This design was run with a modified .lib file in place of the original IHP SG13G2 PDK's. Gate delays, capacitances and power were changed (see the excerpt below), so these are not the results of the original IHP SG13G2. The PDK's .lef, .gds and wire RC files are unchanged.

$ cat config.mk
export PLATFORM = ihp-sg13g2
export DESIGN_NAME = add_arbiter
export DESIGN_NICKNAME = d
export VERILOG_FILES = /design/src/rtl/add_arbiter_pkg.sv /design/src/rtl/add_arbiter_rr_pick.sv /design/src/rtl/add_arbiter.sv
export SDC_FILE = /design/constraint.sdc
export NUM_CORES = 1
export LEC_CHECK = 0
export BUFFER_PORTS_ARGS = -buffer_cell sg13g2_buf_2
export CORE_MARGIN = 35
export CORE_UTILIZATION = 50
export CTS_CLUSTER_SIZE = 4
export DETAILED_ROUTE_END_ITERATION = 7
export LIB_FILES = /design/modified/sg13g2_stdcell_typ_1p20V_25C.lib
export PLACE_DENSITY = 0.82
export SLEW_MARGIN = 30
export SYNTH_ARGS = -nofsm -noshare
export SYNTH_HDL_FRONTEND = slang
export SYNTH_HIERARCHICAL = 1
export SYNTH_SLANG_ARGS = --single-unit
$ cat constraint.sdc
create_clock -name clk -period 2.2 [get_ports clk]
set_input_delay 0.11 -clock clk [delete_from_list [all_inputs] [get_ports clk]]
set_output_delay 0.11 -clock clk [all_outputs]
set_load 0.005 [all_outputs]
$ cat src/rtl/add_arbiter_pkg.sv
// rtl/add_arbiter_pkg.sv - shared types and constants for the two-way adder arbiter
package add_arbiter_pkg;

  typedef enum logic [1:0] {
    IDLE = 2'd0,
    EXEC = 2'd1,
    RESP = 2'd2
  } state_t;

  typedef logic req_id_t;

  // Reset to requester 1 so that requester 0 wins the first tie
  localparam req_id_t RESET_LAST_GRANT = 1'b1;

endpackage

$ cat src/rtl/add_arbiter_rr_pick.sv
// rtl/add_arbiter_rr_pick.sv - combinational two-way round-robin picker
import add_arbiter_pkg::*;

module add_arbiter_rr_pick (
  input  logic [1:0] valid,
  input  req_id_t    last_grant,
  output logic       grant_valid,
  output req_id_t    grant_id
);

  always_comb begin
    grant_valid = |valid;
    grant_id    = 1'b0;
    if (valid == 2'b11) begin
      grant_id = ~last_grant;
    end else if (valid[1]) begin
      grant_id = 1'b1;
    end
  end

endmodule

$ cat src/rtl/add_arbiter.sv
// rtl/add_arbiter.sv - round-robin sequencer sharing one adder; ADD_ARBITER_SATURATE_EN clamps overflowing sums
import add_arbiter_pkg::*;

module add_arbiter #(
  parameter int WIDTH = 8
) (
  input  logic             clk,
  input  logic             rst_n,
  input  logic             req0_valid,
  input  logic [WIDTH-1:0] req0_a,
  input  logic [WIDTH-1:0] req0_b,
  output logic             req0_ready,
  input  logic             req1_valid,
  input  logic [WIDTH-1:0] req1_a,
  input  logic [WIDTH-1:0] req1_b,
  output logic             req1_ready,
  output logic             rsp_valid,
  output logic [WIDTH-1:0] rsp_data,
  output logic             rsp_carry,
  output req_id_t          rsp_id,
  input  logic             rsp_ready
);

  state_t           state_q, state_d;
  logic [WIDTH-1:0] op_a, op_b;
  req_id_t          op_id;
  req_id_t          last_grant;
  logic             grant_valid;
  req_id_t          grant_id;
  logic             accept;
  logic [WIDTH:0]   sum_full;
  logic [WIDTH-1:0] sum_out;

  add_arbiter_rr_pick u_pick (
    .valid       ({req1_valid, req0_valid}),
    .last_grant  (last_grant),
    .grant_valid (grant_valid),
    .grant_id    (grant_id)
  );

  // Readies are gated by rst_n so nothing is accepted while reset is held
  assign accept     = rst_n && (state_q == IDLE) && grant_valid;
  assign req0_ready = accept && (grant_id == 1'b0);
  assign req1_ready = accept && (grant_id == 1'b1);

  assign sum_full = {1'b0, op_a} + {1'b0, op_b};

`ifdef ADD_ARBITER_SATURATE_EN
  assign sum_out = sum_full[WIDTH] ? {WIDTH{1'b1}} : sum_full[WIDTH-1:0];
`else
  assign sum_out = sum_full[WIDTH-1:0];
`endif

  always_comb begin
    state_d = state_q;
    case (state_q)
      IDLE:    if (accept) state_d = EXEC;
      EXEC:    state_d = RESP;
      RESP:    if (rsp_ready) state_d = IDLE;
      default: state_d = IDLE;
    endcase
  end

  always_ff @(posedge clk) begin
    if (!rst_n) begin
      state_q    <= IDLE;
      op_a       <= '0;
      op_b       <= '0;
      op_id      <= 1'b0;
      last_grant <= RESET_LAST_GRANT;
      rsp_valid  <= 1'b0;
      rsp_data   <= '0;
      rsp_carry  <= 1'b0;
      rsp_id     <= 1'b0;
    end else begin
      state_q <= state_d;
      if (accept) begin
        op_a       <= grant_id ? req1_a : req0_a;
        op_b       <= grant_id ? req1_b : req0_b;
        op_id      <= grant_id;
        last_grant <= grant_id;
      end
      if (state_q == EXEC) begin
        rsp_valid <= 1'b1;
        rsp_data  <= sum_out;
        rsp_carry <= sum_full[WIDTH];
        rsp_id    <= op_id;
      end else if (state_q == RESP && rsp_ready) begin
        rsp_valid <= 1'b0;
      end
    end
  end

endmodule

$ cat ihp-sg13g2_excerpts/config.mk
# Excerpt of ihp-sg13g2/config.mk
# The design's config.mk overrides what is set with ?=.
export DONT_USE_CELLS += \
sg13g2_lgcp_1 \
sg13g2_sighold \
sg13g2_slgcp_1 \
sg13g2_dfrbp_2
export MIN_ROUTING_LAYER    ?= Metal2
export MAX_ROUTING_LAYER    ?= Metal5
$ cat ihp-sg13g2_excerpts/tech.lef
# Excerpt of ihp-sg13g2/lef/sg13g2_tech.lef
LAYER Metal2
  TYPE ROUTING ;
  DIRECTION VERTICAL ;
  PITCH 0.48 ;
  WIDTH 0.20 ;
END Metal2
LAYER Metal3
  TYPE ROUTING ;
  DIRECTION HORIZONTAL ;
  PITCH 0.42 ;
  WIDTH 0.20 ;
END Metal3
LAYER Metal4
  TYPE ROUTING ;
  DIRECTION VERTICAL ;
  PITCH 0.48 ;
  WIDTH 0.20 ;
END Metal4
LAYER Metal5
  TYPE ROUTING ;
  DIRECTION HORIZONTAL ;
  PITCH 0.42 ;
  WIDTH 0.20 ;
END Metal5
# Excerpt of ihp-sg13g2/lef/sg13g2_stdcell.lef
SITE CoreSite
  CLASS CORE ;
  SIZE 0.48 BY 3.78 ;
END CoreSite
$ cat ihp-sg13g2_excerpts/setRC.tcl
# Excerpt of ihp-sg13g2/setRC.tcl
# Resistance in kohm and capacitance in pF, per um of wire. Final timing uses extracted values instead.
set_layer_rc -layer Metal2 -resistance 2.53519E-03 -capacitance 1.69121E-04
set_layer_rc -layer Metal3 -resistance 1.54329E-03 -capacitance 1.82832E-04
set_layer_rc -layer Metal4 -resistance 6.31424E-04 -capacitance 1.66454E-04
set_layer_rc -layer Metal5 -resistance 6.84051E-04 -capacitance 8.57431E-05
set_wire_rc -signal -resistance 2.07259E-03 -capacitance 1.73072E-04
set_wire_rc -clock -resistance 2.48603E-03 -capacitance 1.44812E-04
$ cat ihp-sg13g2_excerpts/modified/cells.lib
/* Modified .lib (not the original IHP SG13G2 values) */
/* Excerpt of the modified library that the flow read. Cells: for some kinds of gate, the type with
   the most total area after synthesis (run 1). It also covers part of the worst setup path after
   layout (run 1). Delay tables are given for some arcs of that path, cut to the rows and columns
   near its slews and loads. Where several tables fit an arc's edges, the slowest sets its delay;
   tables that set no delay on this path are left out. Further tables are examples, with their first
   few index points only. Everything else is left out. */
/* /design/modified/sg13g2_stdcell_typ_1p20V_25C.lib (modified) */
library (sg13g2_stdcell_typ_1p20V_25C) {
  delay_model : table_lookup;
  capacitive_load_unit (1,pf);
  leakage_power_unit : "1pW";
  time_unit : "1ns";
  voltage_unit : "1V";
  nom_voltage : 1.2;
  power_lut_template (POWER_7x7ds1) {
    variable_1 : input_transition_time;
    variable_2 : total_output_net_capacitance;
  }
  lu_table_template (TIMING_DELAY_7x7ds1) {
    variable_1 : input_net_transition;
    variable_2 : total_output_net_capacitance;
  }
  power_lut_template (passive_POWER_7x1ds1) {
    variable_1 : input_transition_time;
  }
  cell (sg13g2_a21oi_1) {
    area : 9.072;
    cell_leakage_power : 120.201;
    pin (Y) {
      direction : "output";
      function : "!((A1*A2)+B1)";
      internal_power () {
        related_pin : "B1";
        rise_power (POWER_7x7ds1) {
          index_1 ("0.0186, 0.0966, 0.174");
          index_2 ("0.001, 0.0234");
          values ( \
            "0.00154335, 0.00185128", \
            "0.00150244, 0.00168001", \
            "0.00160842, 0.00162732" \
          );
        }
      }
    }
    pin (A1) {
      direction : "input";
      capacitance : 0.00343587;
    }
    pin (A2) {
      direction : "input";
      capacitance : 0.00347642;
    }
    pin (B1) {
      direction : "input";
      capacitance : 0.00328125;
    }
  }
  cell (sg13g2_a21oi_2) {
    area : 14.5152;
    pin (Y) {
      direction : "output";
      function : "!((A1*A2)+B1)";
      timing () {
        related_pin : "A2";
        timing_sense : negative_unate;
        timing_type : combinational;
        cell_rise (TIMING_DELAY_7x7ds1) {
          index_1 ("0.0186, 0.0966");
          index_2 ("0.001, 0.0468");
          values ( \
            "0.0382466, 0.139292", \
            "0.0589114, 0.164142" \
          );
        }
      }
    }
    pin (A1) {
      direction : "input";
      capacitance : 0.00662687;
    }
    pin (A2) {
      direction : "input";
      capacitance : 0.00693152;
    }
    pin (B1) {
      direction : "input";
      capacitance : 0.00642973;
    }
  }
  cell (sg13g2_and2_1) {
    area : 9.072;
    cell_leakage_power : 96.327;
    pin (X) {
      direction : "output";
      function : "(A*B)";
      timing () {
        related_pin : "A";
        timing_sense : positive_unate;
        timing_type : combinational;
        cell_rise (TIMING_DELAY_7x7ds1) {
          index_1 ("0.0186, 0.0966");
          index_2 ("0.001, 0.0234");
          values ( \
            "0.0404415, 0.0824", \
            "0.0600772, 0.102629" \
          );
        }
      }
    }
    pin (A) {
      direction : "input";
      capacitance : 0.0019832;
    }
    pin (B) {
      direction : "input";
      capacitance : 0.00197817;
    }
  }
  cell (sg13g2_buf_1) {
    area : 7.2576;
    cell_leakage_power : 132.38;
    pin (X) {
      direction : "output";
      function : "A";
      timing () {
        related_pin : "A";
        timing_sense : positive_unate;
        timing_type : combinational;
        cell_rise (TIMING_DELAY_7x7ds1) {
          index_1 ("0.0186, 0.0966");
          index_2 ("0.001, 0.0234, 0.039");
          values ( \
            "0.0412517, 0.0957114, 0.13188", \
            "0.0688687, 0.123859, 0.160086" \
          );
        }
      }
    }
    pin (A) {
      direction : "input";
      capacitance : 0.00192388;
    }
  }
  cell (sg13g2_dfrbpq_1) {
    area : 48.9888;
    cell_leakage_power : 290.994;
    pin (Q) {
      direction : "output";
      function : "IQ";
      timing () {
        related_pin : "CLK";
        timing_sense : non_unate;
        timing_type : rising_edge;
        cell_fall (TIMING_DELAY_7x7ds1) {
          index_1 ("0.0186, 0.0966, 0.174");
          index_2 ("0.001, 0.0234, 0.039");
          values ( \
            "0.158914, 0.215392, 0.251043", \
            "0.197651, 0.254259, 0.290051", \
            "0.223692, 0.28027, 0.316024" \
          );
        }
      }
    }
    pin (CLK) {
      direction : "input";
      capacitance : 0.00310204;
      internal_power () {
        rise_power (passive_POWER_7x1ds1) {
          index_1 ("0.0186, 0.0966, 0.174");
          values ( \
            "0.0100526, 0.00970106, 0.00972508" \
          );
        }
      }
    }
    pin (D) {
      direction : "input";
      capacitance : 0.00158997;
    }
    pin (RESET_B) {
      direction : "input";
      capacitance : 0.00569706;
    }
    ff (IQ,IQN) {
      clear : "RESET_B'";
      clocked_on : "CLK";
      next_state : "D";
    }
  }
  cell (sg13g2_inv_1) {
    area : 5.4432;
    cell_leakage_power : 73.0837;
    pin (Y) {
      direction : "output";
      function : "!(A)";
      timing () {
        related_pin : "A";
        timing_sense : negative_unate;
        timing_type : combinational;
        cell_rise (TIMING_DELAY_7x7ds1) {
          index_1 ("0.0186, 0.0966");
          index_2 ("0.001, 0.0234, 0.039");
          values ( \
            "0.01748, 0.0721624, 0.108916", \
            "0.0338584, 0.108272, 0.146491" \
          );
        }
      }
    }
    pin (A) {
      direction : "input";
      capacitance : 0.00255203;
    }
  }
  cell (sg13g2_nand2_1) {
    area : 7.2576;
    cell_leakage_power : 48.7474;
    pin (Y) {
      direction : "output";
      function : "!(A*B)";
      timing () {
        related_pin : "B";
        timing_sense : negative_unate;
        timing_type : combinational;
        cell_fall (TIMING_DELAY_7x7ds1) {
          index_1 ("0.0186, 0.0966, 0.174");
          index_2 ("0.001, 0.0234");
          values ( \
            "0.0298018, 0.108949", \
            "0.0507402, 0.140301", \
            "0.0628755, 0.166905" \
          );
        }
      }
      internal_power () {
        related_pin : "B";
        rise_power (POWER_7x7ds1) {
          index_1 ("0.0186, 0.0966");
          index_2 ("0.001, 0.0234, 0.039");
          values ( \
            "0.0012468, 0.0013411, 0.00132532", \
            "0.00114929, 0.00125409, 0.00125741" \
          );
        }
      }
    }
    pin (A) {
      direction : "input";
      capacitance : 0.00213559;
    }
    pin (B) {
      direction : "input";
      capacitance : 0.00220381;
    }
  }
  cell (sg13g2_nor2_1) {
    area : 7.2576;
    cell_leakage_power : 101.167;
    pin (Y) {
      direction : "output";
      function : "!(A+B)";
    }
    pin (A) {
      direction : "input";
      capacitance : 0.00285824;
    }
    pin (B) {
      direction : "input";
      capacitance : 0.00274392;
    }
  }
  cell (sg13g2_nor2b_1) {
    area : 9.072;
    pin (Y) {
      direction : "output";
      function : "!(A+!B_N)";
      timing () {
        related_pin : "A";
        timing_sense : negative_unate;
        timing_type : combinational;
        cell_fall (TIMING_DELAY_7x7ds1) {
          index_1 ("0.0186, 0.0966");
          index_2 ("0.001, 0.0234");
          values ( \
            "0.0135562, 0.0457017", \
            "0.0267091, 0.0742686" \
          );
        }
      }
    }
    pin (A) {
      direction : "input";
      capacitance : 0.00274807;
    }
    pin (B_N) {
      direction : "input";
      capacitance : 0.00212997;
    }
  }
  cell (sg13g2_o21ai_1) {
    area : 9.072;
    cell_leakage_power : 79.7832;
    pin (Y) {
      direction : "output";
      function : "!((A1+A2)*B1)";
      timing () {
        related_pin : "B1";
        timing_sense : negative_unate;
        timing_type : combinational;
        when : "(!A1 * A2)";
        cell_rise (TIMING_DELAY_7x7ds1) {
          index_1 ("0.0186, 0.0966");
          index_2 ("0.001, 0.0234, 0.039");
          values ( \
            "0.0199206, 0.0789359, 0.118675", \
            "0.0379939, 0.111915, 0.152518" \
          );
        }
      }
    }
    pin (A1) {
      direction : "input";
      capacitance : 0.00276467;
    }
    pin (A2) {
      direction : "input";
      capacitance : 0.00273929;
    }
    pin (B1) {
      direction : "input";
      capacitance : 0.0026319;
    }
  }
  cell (sg13g2_or2_1) {
    area : 9.072;
    cell_leakage_power : 93.0649;
    pin (X) {
      direction : "output";
      function : "(A+B)";
      timing () {
        related_pin : "A";
        timing_sense : positive_unate;
        timing_type : combinational;
        cell_rise (TIMING_DELAY_7x7ds1) {
          index_1 ("0.0186, 0.0966, 0.174");
          index_2 ("0.001, 0.0234");
          values ( \
            "0.0349474, 0.0758514", \
            "0.0579888, 0.0992174", \
            "0.0728481, 0.114616" \
          );
        }
      }
    }
    pin (A) {
      direction : "input";
      capacitance : 0.00246875;
    }
    pin (B) {
      direction : "input";
      capacitance : 0.00229712;
    }
  }
  cell (sg13g2_tiehi) {
    area : 7.2576;
    cell_leakage_power : 69.0987;
    pin (L_HI) {
      direction : "output";
      function : "1";
    }
  }
  cell (sg13g2_xnor2_1) {
    area : 14.5152;
    cell_leakage_power : 185.029;
    pin (Y) {
      direction : "output";
      function : "!(A^B)";
      timing () {
        related_pin : "A";
        timing_sense : non_unate;
        timing_type : combinational;
        cell_rise (TIMING_DELAY_7x7ds1) {
          index_1 ("0.0186, 0.0966");
          index_2 ("0.001, 0.0234, 0.039");
          values ( \
            "0.0299179, 0.102528, 0.151991", \
            "0.0450658, 0.120221, 0.169883" \
          );
        }
      }
    }
    pin (A) {
      direction : "input";
      capacitance : 0.00505961;
    }
    pin (B) {
      direction : "input";
      capacitance : 0.00457948;
    }
  }
}
The following results are with the modified .lib, not the original.
# Word-level counts from Yosys, hierarchy flattened
# Cells that the tools add are included.
# totals
regBits	31
out_inout_bits	13
# classes
addsub	1
eq_ne	5
muxes	9
bitwise_logic	2
reduce_logical	9
# ops
op	n
2-to-1 mux 8 bit	2
adder 8 x 8 -> 9 bit	1
one-hot mux 2 bit (3 select lines)	1
logical AND 1 bit	5
== test 2 bit, second input constant	2
2-to-1 mux 1 bit	4
2-to-1 mux 2 bit	2
inequality test 2 bit, second input constant	2
== test 2 x 1 -> 1 bit, second input constant	1
logical NOT 2 bit	1
inverter 1 bit	2
AND reduction 2 bit	1
nonzero test 2 bit	1
OR reduction 2 bit	1

# Depth between registers and ports, before layout
# Gate-level depths: netlist (run 1).
# logic_depth
depth_word	5
depth_mapped	9
ltp_nobuf	7

# Modules after synthesis
# The synthesis (run 1) kept the hierarchy.
# by_module_without_submodules
mod	n_inst	cells_per_inst	area_per_inst_um2
add_arbiter	1	229	3271.3
add_arbiter_rr_pick	1	3	30.8

# Worst setup path before layout (run 1)
# Ideal clock, no wire load.
# synth_path
path_kind	reg2reg
startpoint	reg op_a[0]
endpoint	reg rsp_data[7]
setup_ns	0.119
arrival_time_ns	0.772
required_time_ns	2.081
slack_ns	1.308
path_stages_with_launch	7
path_cell_list	dfrbpq_1 > a22oi_1 > o21ai_1 > a21oi_2 > a221oi_1 > or3_1 > and4_1
# synth_between
elab_chain_cells	1
# synth_lines
item	line_no	source
start, declared	add_arbiter.sv:25	logic [WIDTH-1:0] op_a, op_b;
start signal, assigned	add_arbiter.sv:78	op_a <= grant_id ? req1_a : req0_a;
adder 8 x 8 -> 9 bit	add_arbiter.sv:46	assign sum_full = {1'b0, op_a} + {1'b0, op_b};
end signal, assigned	add_arbiter.sv:85	rsp_data <= sum_out;
end, declared	add_arbiter.sv:18	output logic [WIDTH-1:0] rsp_data,
# No other way between the ends.
# A chain may end at the register's enable or synchronous reset.

# Worst setup path after layout (run 1)
# layout_path
startpoint	reg last_grant
endpoint	reg op_a[0]
# layout_between
elab_chain_cells	3
# layout_lines
item	line_no	source
start, declared	add_arbiter.sv:27	req_id_t last_grant;
start signal, assigned	add_arbiter.sv:81	last_grant <= grant_id;
inverter 1 bit	add_arbiter_rr_pick.sv:15	grant_id = ~last_grant;
2-to-1 mux 1 bit	add_arbiter_rr_pick.sv:14	if (valid == 2'b11) begin
named net grant_id	add_arbiter.sv:29	req_id_t grant_id;
2-to-1 mux 8 bit	add_arbiter.sv:78	
# The timed path passes the listed nets, and every way through them passes these cells.

# Use of the excerpt's cells after synthesis (run 1)
# synth_cell_usage
cell	n	total_area_um2
dfrbpq_1	31	1518.7
nand2_1	39	283.0
a21oi_1	29	263.1
o21ai_1	26	235.9
nor2_1	31	225.0
nor2b_1	18	163.3
xnor2_1	6	87.1
buf_1	10	72.6
and2_1	4	36.3
a21oi_2	2	29.0
or2_1	3	27.2
inv_1	4	21.8
tiehi	1	7.3
types not in the excerpt (14)	28	332.0
total	232	3302.1

# Cell delays on the worst setup path of the routed design (run 1)
# Extracted parasitics: loads include the wires, and delays are computed at the effective capacitance, not at the whole load.
# layout_path_start
path_kind	reg2reg
launch_clk_at_ns	0.1681
# layout_path_arcs
cell	pins	edges	input_wire_delay_ns	in_slew_ns	fanout	output_load_pF	cell_delay_ns	t_out_ns
dfrbpq_1	CLK to Q	rise to fall	0.0000	0.0310	2	0.0126	0.1942	0.3624
a21oi_2	A2 to Y	fall to rise	0.0001	0.0483	6	0.0247	0.0991	0.4615
buf_1	A to X	rise to rise	0.0001	0.0931	5	0.0225	0.1203	0.5820
buf_1	A to X	rise to rise	0.0003	0.0824	7	0.0258	0.1243	0.7065
buf_1	A to X	rise to rise	0.0003	0.0926	6	0.0214	0.1173	0.8241
buf_1	A to X	rise to rise	0.0002	0.0787	7	0.0264	0.1242	0.9485
nor2b_1	A to Y	rise to fall	0.0002	0.0944	1	0.0050	0.0348	0.9835
a21oi_1	B1 to Y	fall to rise	0.0000	0.0225	1	0.0039	0.0470	1.0306
nand2_1	B to Y	rise to fall	0.0000	0.0435	1	0.0041	0.0479	1.0785
o21ai_1	B1 to Y	fall to rise	0.0000	0.0390	1	0.0045	0.0345	1.1130
nor2_1	B to Y	rise to fall	0.0000	0.0642	1	0.0019	0.0230	1.1360
# layout_capture
arrival_time_ns	1.1360
required_time_ns	2.2567
slack_ns	1.1206

The following results are with the modified .lib, not the original.
==> results of run 1 <==
-- cell type report --
cell class / instances / area, um2
Sequential cell: 31 / 1519
Inverter: 5 / 29.03
Tie cell: 31 / 225.0
Clock buffer: 10 / 145.2
Multi-Input combinational cell: 185 / 1675
Timing Repair Buffer: 64 / 553.4
Fill cell: 339 / 1987
-- per-stage QoR --
| stage | total power, mW | setup slack, ns |
|---|---|---|
| after CTS | 1.186 | 1.122 |
| after detailed placement | 0.9496 | 1.108 |
| after global routing | 1.236 | 1.035 |
| final | 1.181 | 1.121 |
| after floorplan | 0.8880 | 1.308 |
| after global placement | 0.9427 | 1.146 |
-- cells in the final DEF, fill, tap and decap left out --
cell type,Yosys,layout
or3_1,1,1
or2_1,3,3
nand3b_1,1,1
buf_2,0,49
buf_4,0,10
nor4_2,1,1
a21oi_2,2,2
a21oi_1,29,29
nand2_1,39,39
nand2b_1,3,3
inv_2,1,1
a221oi_1,2,2
and4_1,1,1
tiehi,1,31
nand3_1,2,2
inv_1,4,4
nor3_1,4,4
buf_1,10,15
dfrbpq_1,31,31
nor2_1,31,31
or3_2,1,1
o21ai_1,26,26
nor2b_1,18,18
nor4_1,3,3
xnor2_1,6,6
a22oi_1,2,2
xor2_1,5,5
nand4_1,1,1
and2_1,4,4
-- worst paths after layout --
kind | endpoint | slack [ns] | depth (start not counted)
max | op_a[0] | 1.12 | 10
min | rsp_data[7] | 0.09 | 2
max reg2reg | op_a[0] | 1.12 | 10
min reg2reg | rsp_data[0] | 0.27 | 2
-- registers in the layout, summed over array words and instances, names as in the netlist, 2 cells and up --
register and count:
rsp_data 8, op_b 8, state_q 2, op_a 8
-- critical path, delay by kind of cell, from the launching register on --
kind	cells	cell delay [ns]
buffers and inverters	4	0.48
flip-flops	1	0.19
AO/OA/AOI/OAI	3	0.18
AND/OR/NAND/NOR	3	0.10
-- per-layer routing --
metal | GRT usage (%) | wire length (um)
Metal5 | 0 | 0
Metal4 | 0 | 47
Metal3 | 7.197 | 3292
Metal2 | 9.955 | 3661
-- power by group through the flow --
stage               combinational (mW)  sequential, mW  clock, mW
floorplan                        0.114           0.774          0
finish                           0.169           0.776      0.236
detailed placement               0.168           0.782          0
global placement                 0.163           0.779          0
global route                     0.196           0.780      0.261
CTS                              0.169           0.776      0.241
-- logic make-up after synthesis --
logic type,share of synthesized area [%]
xor+xnor,4.835
buf+inv,3.077
simple gates,28.35
flops,45.99
other cells,0.2198
compound gates,17.53
==> reports/results.ini, run 1 <==
[layout]
drive_gt1_share_pct=19.63
final_area_um2=4146
nNetsFinal=364
synthToLayoutAreaGrowth_pct=25.55
diodes=0
utilization_pct=67.60
fin_cells=326

[synth]
yosys.area.top_type=dfrbpq_1
syn_area_um2=3302
yosys-top-cells-count=nand2_1, dfrbpq_1, nor2_1
synth.avg_cell_area_um2=14.23
netlist.area_leader.share_pct=45.99
synthCells=232
ys_types=27
synth_most_common_cell=nand2_1
synth_sequential_area_ratio_pct=45.99
ys_seq_elements=31
ys.warnings.count=4
synthTopCellsByArea=dfrbpq_1, nand2_1, a21oi_1
synth_ff_type=dfrbpq_1

[placed_design]
post-dp-hpwl_um=5853
placed_cell_area_um2=4001
gp_congestion=0.5265
io_buffers=49
placedCellCount=316

[timing]
fin_worst_skew_ns=0.003176
final.min_clock_period_ns=1.079
setup_tns_ns=0
period_share_pct=49.06
setup_viol=0
whs_ns=0.09085
rsz0062_at_grt=false
slew_headroom_pct=92.88
tightest_slew_ns=0.1784
drv_fanout=0
drv_slew=0
fmax_mhz=926.5
hold_violations=0

[drt]
wire_per_inst_um=21.48
drt_wl_total_um=7002
vias=1676
drt_drc_violations_left=0
via_per_inst=5.141
drtIter0Drc=77
ant_nets=0
drt-pass1-iter-count=4

[cts]
cts_tree=done
clockBufferDepth=2
cts-buffers-inserted=9
clkSlewWorstSetupHoldPaths_ns=0.03
cts_setup_buffers=0
cts_max_level=3
root_buffer=buf_4
insertion_delay_ns=0.17
clock_sinks=31
holdBufCountCts=0
ctsResizeCount=0

[hold_path]
hold_start=rst_n
hp-class=in -> reg

[die]
tapCellCount=0
rows=20
start_util_pct=53.85
die_area_um2=22880
die_h_um=151.3
die_w_um=151.3
io-pin-count=50
core_um2=6133

[power_and_ir_drop]
switching_share_pct=22.00
switchingPower_mw=0.2598
p_comb_share_pct=14.3
power.internal_mw=0.9206
p_per_area_nw_per_um2=284.7
pwr-share-clk_pct=20.0
peakVddDrop_v=0.002603
p_leak_nw=151.7
pwr-share-seq_pct=65.7

[setup_path]
cp.required_ns=2.26
start_kind=flop
max_stage_delay_ns=0.19
r2r-start=last_grant
worstSetupPathType=reg -> reg
arrival_ns=1.14
crit_fanout=7
cp_cell_sequence=a21oi_2 > buf_1 > buf_1 > buf_1 > buf_1 > nor2b_1 > a21oi_1 > nand2_1 > o21ai_1 > nor2_1
worst_path_max_delay_cell=dfrbpq_1
critPathLaunch=last_grant
path_common_cell=buf_1
crit_path_end_kind=flop

[global_route]
grt_max_degree=9
overflow=0
grt_pass1_vias=1796
grt_pass1_wl_um=11060
grt_usage_pct=4.220
grt_antenna_before_repair=0

[run]
maxCapViolations=0

[run_status]
status=finished, final reports clean

(Power assumes the default switching activity.)
==> run 2, diff against run 1 <==
Clock period 2.2 ns to 1 ns, I/O delays scaled along.
The following results are with the modified .lib, not the original.
==> run 2 against run 1 <==
Via count up 3.2%. Flip-flop and latch count unchanged. Largest cell class unchanged. Die area unchanged. Clock skew up 0.0026 ns. Register-to-register slack worse by 1.1 ns. Cell count up 2.1%. Clock-buffer cell count unchanged. Sequential power up 120%. Global-route usage up 0.063 points. Core utilization up 0.98 points. Largest power group unchanged.
==> reports/results.ini, run 2 (synthesis results as in run 1) <==
[layout]
drive_gt1_share_pct=20.72  ; +1.1 points
diodes=0  ; unchanged
mostFrequentLayoutCells=buf_2, nand2_1, nor2_1, tiehi, a21oi_1
final_common_cell=buf_2
utilization_pct=68.58  ; +0.98 points
nNetsFinal=371  ; +1.9%
synthToLayoutAreaGrowth_pct=27.36
reg_top3=op_a: 8 flops, op_b: 8 flops, rsp_data: 8 flops

[setup_path]
arrival_ns=0.99  ; -0.15 ns
crit_fanout=4  ; -3
cp.required_ns=1.05  ; -1.21 ns
cp_cell_sequence=nand2_1 > o21ai_1 > nor2_1 > a221oi_1 > or3_1 > and4_1
worst_path_max_delay_cell=dfrbpq_1
critPathLaunch=op_b[4]
max_stage_delay_ns=0.22  ; +0.03 ns
crit_path_end_kind=flop
worstSetupPathType=reg -> reg
start_kind=flop
r2r-start=op_b[4]

[drt]
drt-pass1-iter-count=4  ; unchanged
drt_wl_total_um=7205  ; +2.9%
ant_nets=0  ; unchanged
drt_drc_violations_left=0  ; unchanged
via_per_inst=5.195  ; +1.1%
drtIter0Drc=93  ; +21%
vias=1730  ; +3.2%
wire_per_inst_um=21.64  ; +0.74%

[power_and_ir_drop]
p_comb_share_pct=14.8  ; +0.5 points
pwr-share-seq_pct=65.3  ; -0.4 points
switching_share_pct=22.21  ; +0.21 points
p_leak_nw=146.3  ; -3.5%
peakVddDrop_v=0.004385  ; +68%
pwr-share-clk_pct=20.0  ; about the same
power.internal_mw=2.033  ; +120%
p_per_area_nw_per_um2=621.5  ; +120%
switchingPower_mw=0.5805  ; +120%

[die]
die_w_um=151.3  ; unchanged
tapCellCount=0  ; unchanged
die_h_um=151.3  ; unchanged
core_um2=6133  ; unchanged
die_area_um2=22880  ; unchanged
rows=20  ; unchanged
start_util_pct=53.85  ; unchanged
io-pin-count=50  ; unchanged

[cts]
clock_sinks=31  ; unchanged
clockBufferDepth=2  ; unchanged
root_buffer=buf_4
cts-buffers-inserted=9  ; unchanged
clkSlewWorstSetupHoldPaths_ns=0.03  ; about the same
cts_tree=done
cts_max_level=3  ; unchanged
insertion_delay_ns=0.17  ; about the same

[global_route]
overflow=0  ; unchanged
grt_antenna_before_repair=0  ; unchanged
use_metal2_pct=9.955  ; unchanged
grt_max_degree=9  ; unchanged
grt_pass1_wl_um=11210  ; +1.4%
use_metal3_pct=7.272  ; +0.075 points
grt_usage_pct=4.283  ; +0.063 points
grt_pass1_vias=1772  ; -1.3%
top_usage_layer=Metal2
grt_use_metal4_pct=0.1882  ; +0.19 points

[timing]
tightest_slew_ns=0.1842  ; +0.005744 ns
hold_violations=0  ; unchanged
setup_viol=0  ; unchanged
rsz0062_at_grt=false
final.min_clock_period_ns=0.9366  ; -0.1427 ns
period_share_pct=93.66  ; +45 points
slew_headroom_pct=92.66  ; -0.23 points
drv_slew=0  ; unchanged
setup_tns_ns=0  ; unchanged
fmax_mhz=1068  ; +15%
drv_fanout=0  ; unchanged
fin_worst_skew_ns=0.005747  ; +0.002571 ns

[placed_design]
io_buffers=49  ; unchanged
gp_congestion=0.5347  ; +1.6%
post-dp-hpwl_um=6088  ; +4.0%

[hold_path]
hold_start=rst_n
hp-class=in -> reg

[run_status]
status=finished, final reports clean

[run]
maxCapViolations=0  ; unchanged

[run 2: cell count changes in the layout (fill, tap and decap cells not counted), sizes merged]
cell  delta
buf      +7
[run 2: path summary, 6_finish.rpt]
| path | end | slack, ns | depth (start not counted) |
|---|---|---|---|
| worst max-delay path | rsp_data[7] | 0.06 | 6 |
| worst min-delay path | last_grant | 0.04 | 2 |
| worst max register to register | rsp_data[7] | 0.06 | 6 |
| worst min register to register | rsp_data[0] | 0.27 | 2 |
[run 2: critical path, delay by kind of cell (launching register included)]
kind	cells	cell delay (ns)
AO/OA/AOI/OAI	2	0.30
flip-flops	1	0.22
AND/OR/NAND/NOR	4	0.30
[run 2: stage by stage]
step	area, um2	cells	setup WS [ns]	total power, mW	hold slack (ns)
6_report	4206	333	0.06335	2.614	0.04356
5_1_grt	4206	333	0.005342	2.750	0.03071
4_1_cts	4184	331	0.03027	2.623	0.03700
3_5_place_dp	4039	321	0.05265	2.100	0.2162
3_3_place_gp	4039	321	0.08315	2.082	0.2143
2_1_floorplan	3520	262	0.1084	1.954	0.1114
[run 2: repair_timing]
item                       in CTS  in global routing
setup endpoints to repair       0                  5
hold buffers                    0                  0
setup buffers                   0                  2
gates resized for setup         0                  3
[run 2: cell type report]
class                           count  area, um2
Timing Repair Buffer               71      607.8
Clock buffer                       10      145.2
Fill cell                         337       1927
Tie cell                           31      225.0
Multi-Input combinational cell    185       1675
Inverter                            5      29.03
Sequential cell                    31       1524
[run 2: power groups by stage]
| stage | clock network (mW) | registers [mW] | logic [mW] |
|---|---|---|---|
| global placement | 0 | 1.71 | 0.372 |
| floorplan | 0 | 1.70 | 0.251 |
| detailed placement | 0 | 1.72 | 0.385 |
| CTS | 0.533 | 1.70 | 0.387 |
| global route | 0.589 | 1.72 | 0.444 |
| finish | 0.522 | 1.71 | 0.387 |
[run 2: routing by layer]
| metal | part of all wire, % | wire length (um) |
|---|---|---|
| Metal3 | 46 | 3340 |
| Metal2 | 51 | 3670 |
| Metal4 | 2.7 | 194 |
| Metal5 | 0 | 0 |
==> run 3, diff against run 2 <==
Settings changed: HOLD_SLACK_MARGIN from default to 0.15.
The following results are with the modified .lib, not the original.
==> run 3 against run 2 <==
Clock power is essentially flat. Combinational power grew 22%. Critical path depth is the same. Sequential power is essentially flat. Design area grew 15%. Largest cell class unchanged.
==> reports/results.ini, run 3 (synthesis results as in run 1) <==
[run_status]
status=finished, final reports clean

[setup_path]
reg2reg_slack_ns=0.03  ; -0.03 ns
timing.rr.end=rsp_data[5]
arrival_ns=1.00  ; about the same
cp_cell_sequence=xor2_1 > a21oi_1 > o21ai_1 > nand2_1 > dlygate4sd3_1 > o21ai_1
max_stage_delay_ns=0.31  ; +0.09 ns
cp_num_buf_inv=1  ; +1
cp.required_ns=1.04  ; about the same
path_common_cell=o21ai_1
start_kind=flop
worst_path_max_delay_cell=dlygate4sd3_1
r2r-start=op_a[5]
crit_family=buffers and inverters
ff2ff_path_depth=6  ; unchanged
crit_path_end_kind=flop
crit_fanout=4  ; unchanged
worstSetupPathType=reg -> reg

[drt]
vias=2044  ; +18%
drt_drc_violations_left=0  ; unchanged
wire_per_inst_um=23.61  ; +9.1%
drt-pass1-iter-count=4  ; unchanged
drtIter0Drc=157  ; +69%
via_per_inst=5.495  ; +5.8%
drt_wl_total_um=8782  ; +22%
ant_nets=0  ; unchanged

[layout]
reg_top3=op_a: 8 flops, op_b: 8 flops, rsp_data: 8 flops
drive_gt1_share_pct=20.97  ; +0.25 points
utilization_pct=79.05  ; +10 points
nNetsFinal=410  ; +11%
synthToLayoutAreaGrowth_pct=46.81
mostFrequentLayoutCells=buf_2, nand2_1, dlygate4sd3_1
final_common_cell=buf_2
diodes=0  ; unchanged

[power_and_ir_drop]
power.internal_mw=2.091  ; +2.9%
p_per_area_nw_per_um2=558.7  ; -10%
power_mw=2.708  ; +3.6%
p_leak_nw=123.5  ; -16%
switching_share_pct=22.78  ; +0.58 points
pwr-share-seq_pct=63.3  ; -2.0 points
p_comb_share_pct=17.4  ; +2.6 points
pwr-share-clk_pct=19.3  ; -0.7 points
peakVddDrop_v=0.005186  ; +18%
switchingPower_mw=0.6171  ; +6.3%

[timing]
setup_viol=0  ; unchanged
slew_headroom_pct=93.69  ; +1.0 points
setup_tns_ns=0  ; unchanged
drv_fanout=0  ; unchanged
fin_ws_ns=0.03445  ; -0.02890 ns
period_share_pct=96.56  ; +2.9 points
drv_slew=0  ; unchanged
hold_violations=0  ; unchanged
fin_worst_skew_ns=0.005180  ; -0.0005674 ns
tightest_slew_ns=0.1582  ; -0.02591 ns
fmax_mhz=1036  ; -3.0%
whs_ns=0.2057  ; +0.1621 ns
final.min_clock_period_ns=0.9656  ; +0.02890 ns

[placed_design]
post-dp-hpwl_um=6088  ; unchanged
dp_slack_ns=0.05265  ; unchanged
gp_congestion=0.5347  ; unchanged
io_buffers=49  ; unchanged

[cts]
cts_tree=done
cts_max_level=3  ; unchanged
clock_sinks=31  ; unchanged
clockBufferDepth=2  ; unchanged
cts-buffers-inserted=9  ; unchanged
root_buffer=buf_4
clkSlewWorstSetupHoldPaths_ns=0.03  ; about the same
insertion_delay_ns=0.17  ; about the same

[die]
rows=20  ; unchanged
tapCellCount=0  ; unchanged
die_area_um2=22880  ; unchanged
die_w_um=151.3  ; unchanged
core_um2=6133  ; unchanged
die_h_um=151.3  ; unchanged
io-pin-count=50  ; unchanged
start_util_pct=53.85  ; unchanged

[run]
maxCapViolations=0  ; unchanged

[hold_path]
hold_start=req1_valid
worstHoldPathCells=5  ; +3
hp-class=in -> reg
whs_endpoint=state_q[0]

[global_route]
grt_pass1_wl_um=13330  ; +19%
grt_pass1_vias=2028  ; +14%
grt_antenna_before_repair=0  ; unchanged
overflow=0  ; unchanged
grt_usage_pct=5.051  ; +0.77 points
grt_max_degree=9  ; unchanged

==> run 3: cell types whose count changed in the layout (fill, tap and decap cells not counted), sizes merged <==
cell / before / now
buf: 81 / 83
dlygate4sd3: 0 / 37
==> run 3: per-layer routing <==
metal | global-route usage (%) | routed length, um | vias to the layer above | part of all wire [%]
Metal2 | 12.83 | 4635 | 907 | 53
Metal1 | - | - | 1054 | -
Metal3 | 7.645 | 3666 | 83 | 42
Metal4 | 0.3011 | 480 | 0 | 5.5
Metal5 | 0 | 0 | - | 0
==> run 3: worst max-delay path by stage <==
stage / start / endpoint / cells after the start / slack [ns]
global placement: op_b[0] / rsp_data[7] / 6 / 0.08
detailed placement: op_b[0] / rsp_data[7] / 6 / 0.05
CTS: state_q[0] / rsp_data[5] / 5 / 0.02
finish: op_a[5] / rsp_data[5] / 6 / 0.03
global route: op_a[5] / rsp_data[5] / 6 / -0.0009
floorplan: op_a[0] / rsp_data[7] / 6 / 0.11
==> run 3: through the flow <==
stage | std cells | instance area, um2
after detailed placement | 321 | 4039
final | 372 | 4848
after global routing | 372 | 4848
after global placement | 321 | 4039
after floorplan | 262 | 3520
after CTS | 368 | 4788
==> run 3: timing repair <==
action / in CTS / in global routing
hold buffers: 37 / 0
gates resized for setup: 0 / 11
setup endpoints to repair: 0 / 7
hold endpoints to repair: 25 / 0
setup buffers: 0 / 4
==> run 3: layout make-up <==
| type | instances | area, um2 |
|---|---|---|
| clock buffers | 10 | 145.2 |
| fillers | 266 | 1285 |
| multi-input cells | 185 | 1687 |
| tie cells | 31 | 225.0 |
| flip-flops and latches | 31 | 1531 |
| repair buffers | 110 | 1230 |
| inverters | 5 | 29.03 |
==> run 3: worst min-delay path: cells and delay by family <==
kind,cells,cell delay [ns]
buf+inv,3,0.18
simple gates,2,0.09
==> run 3: power by group through the flow <==
stage	registers, mW	clock network [mW]	logic [mW]
2_1_floorplan	1.70	0	0.251
3_3_place_gp	1.71	0	0.372
3_5_place_dp	1.72	0	0.385
4_1_cts	1.70	0.533	0.446
5_1_grt	1.72	0.589	0.527
6_report	1.71	0.524	0.471
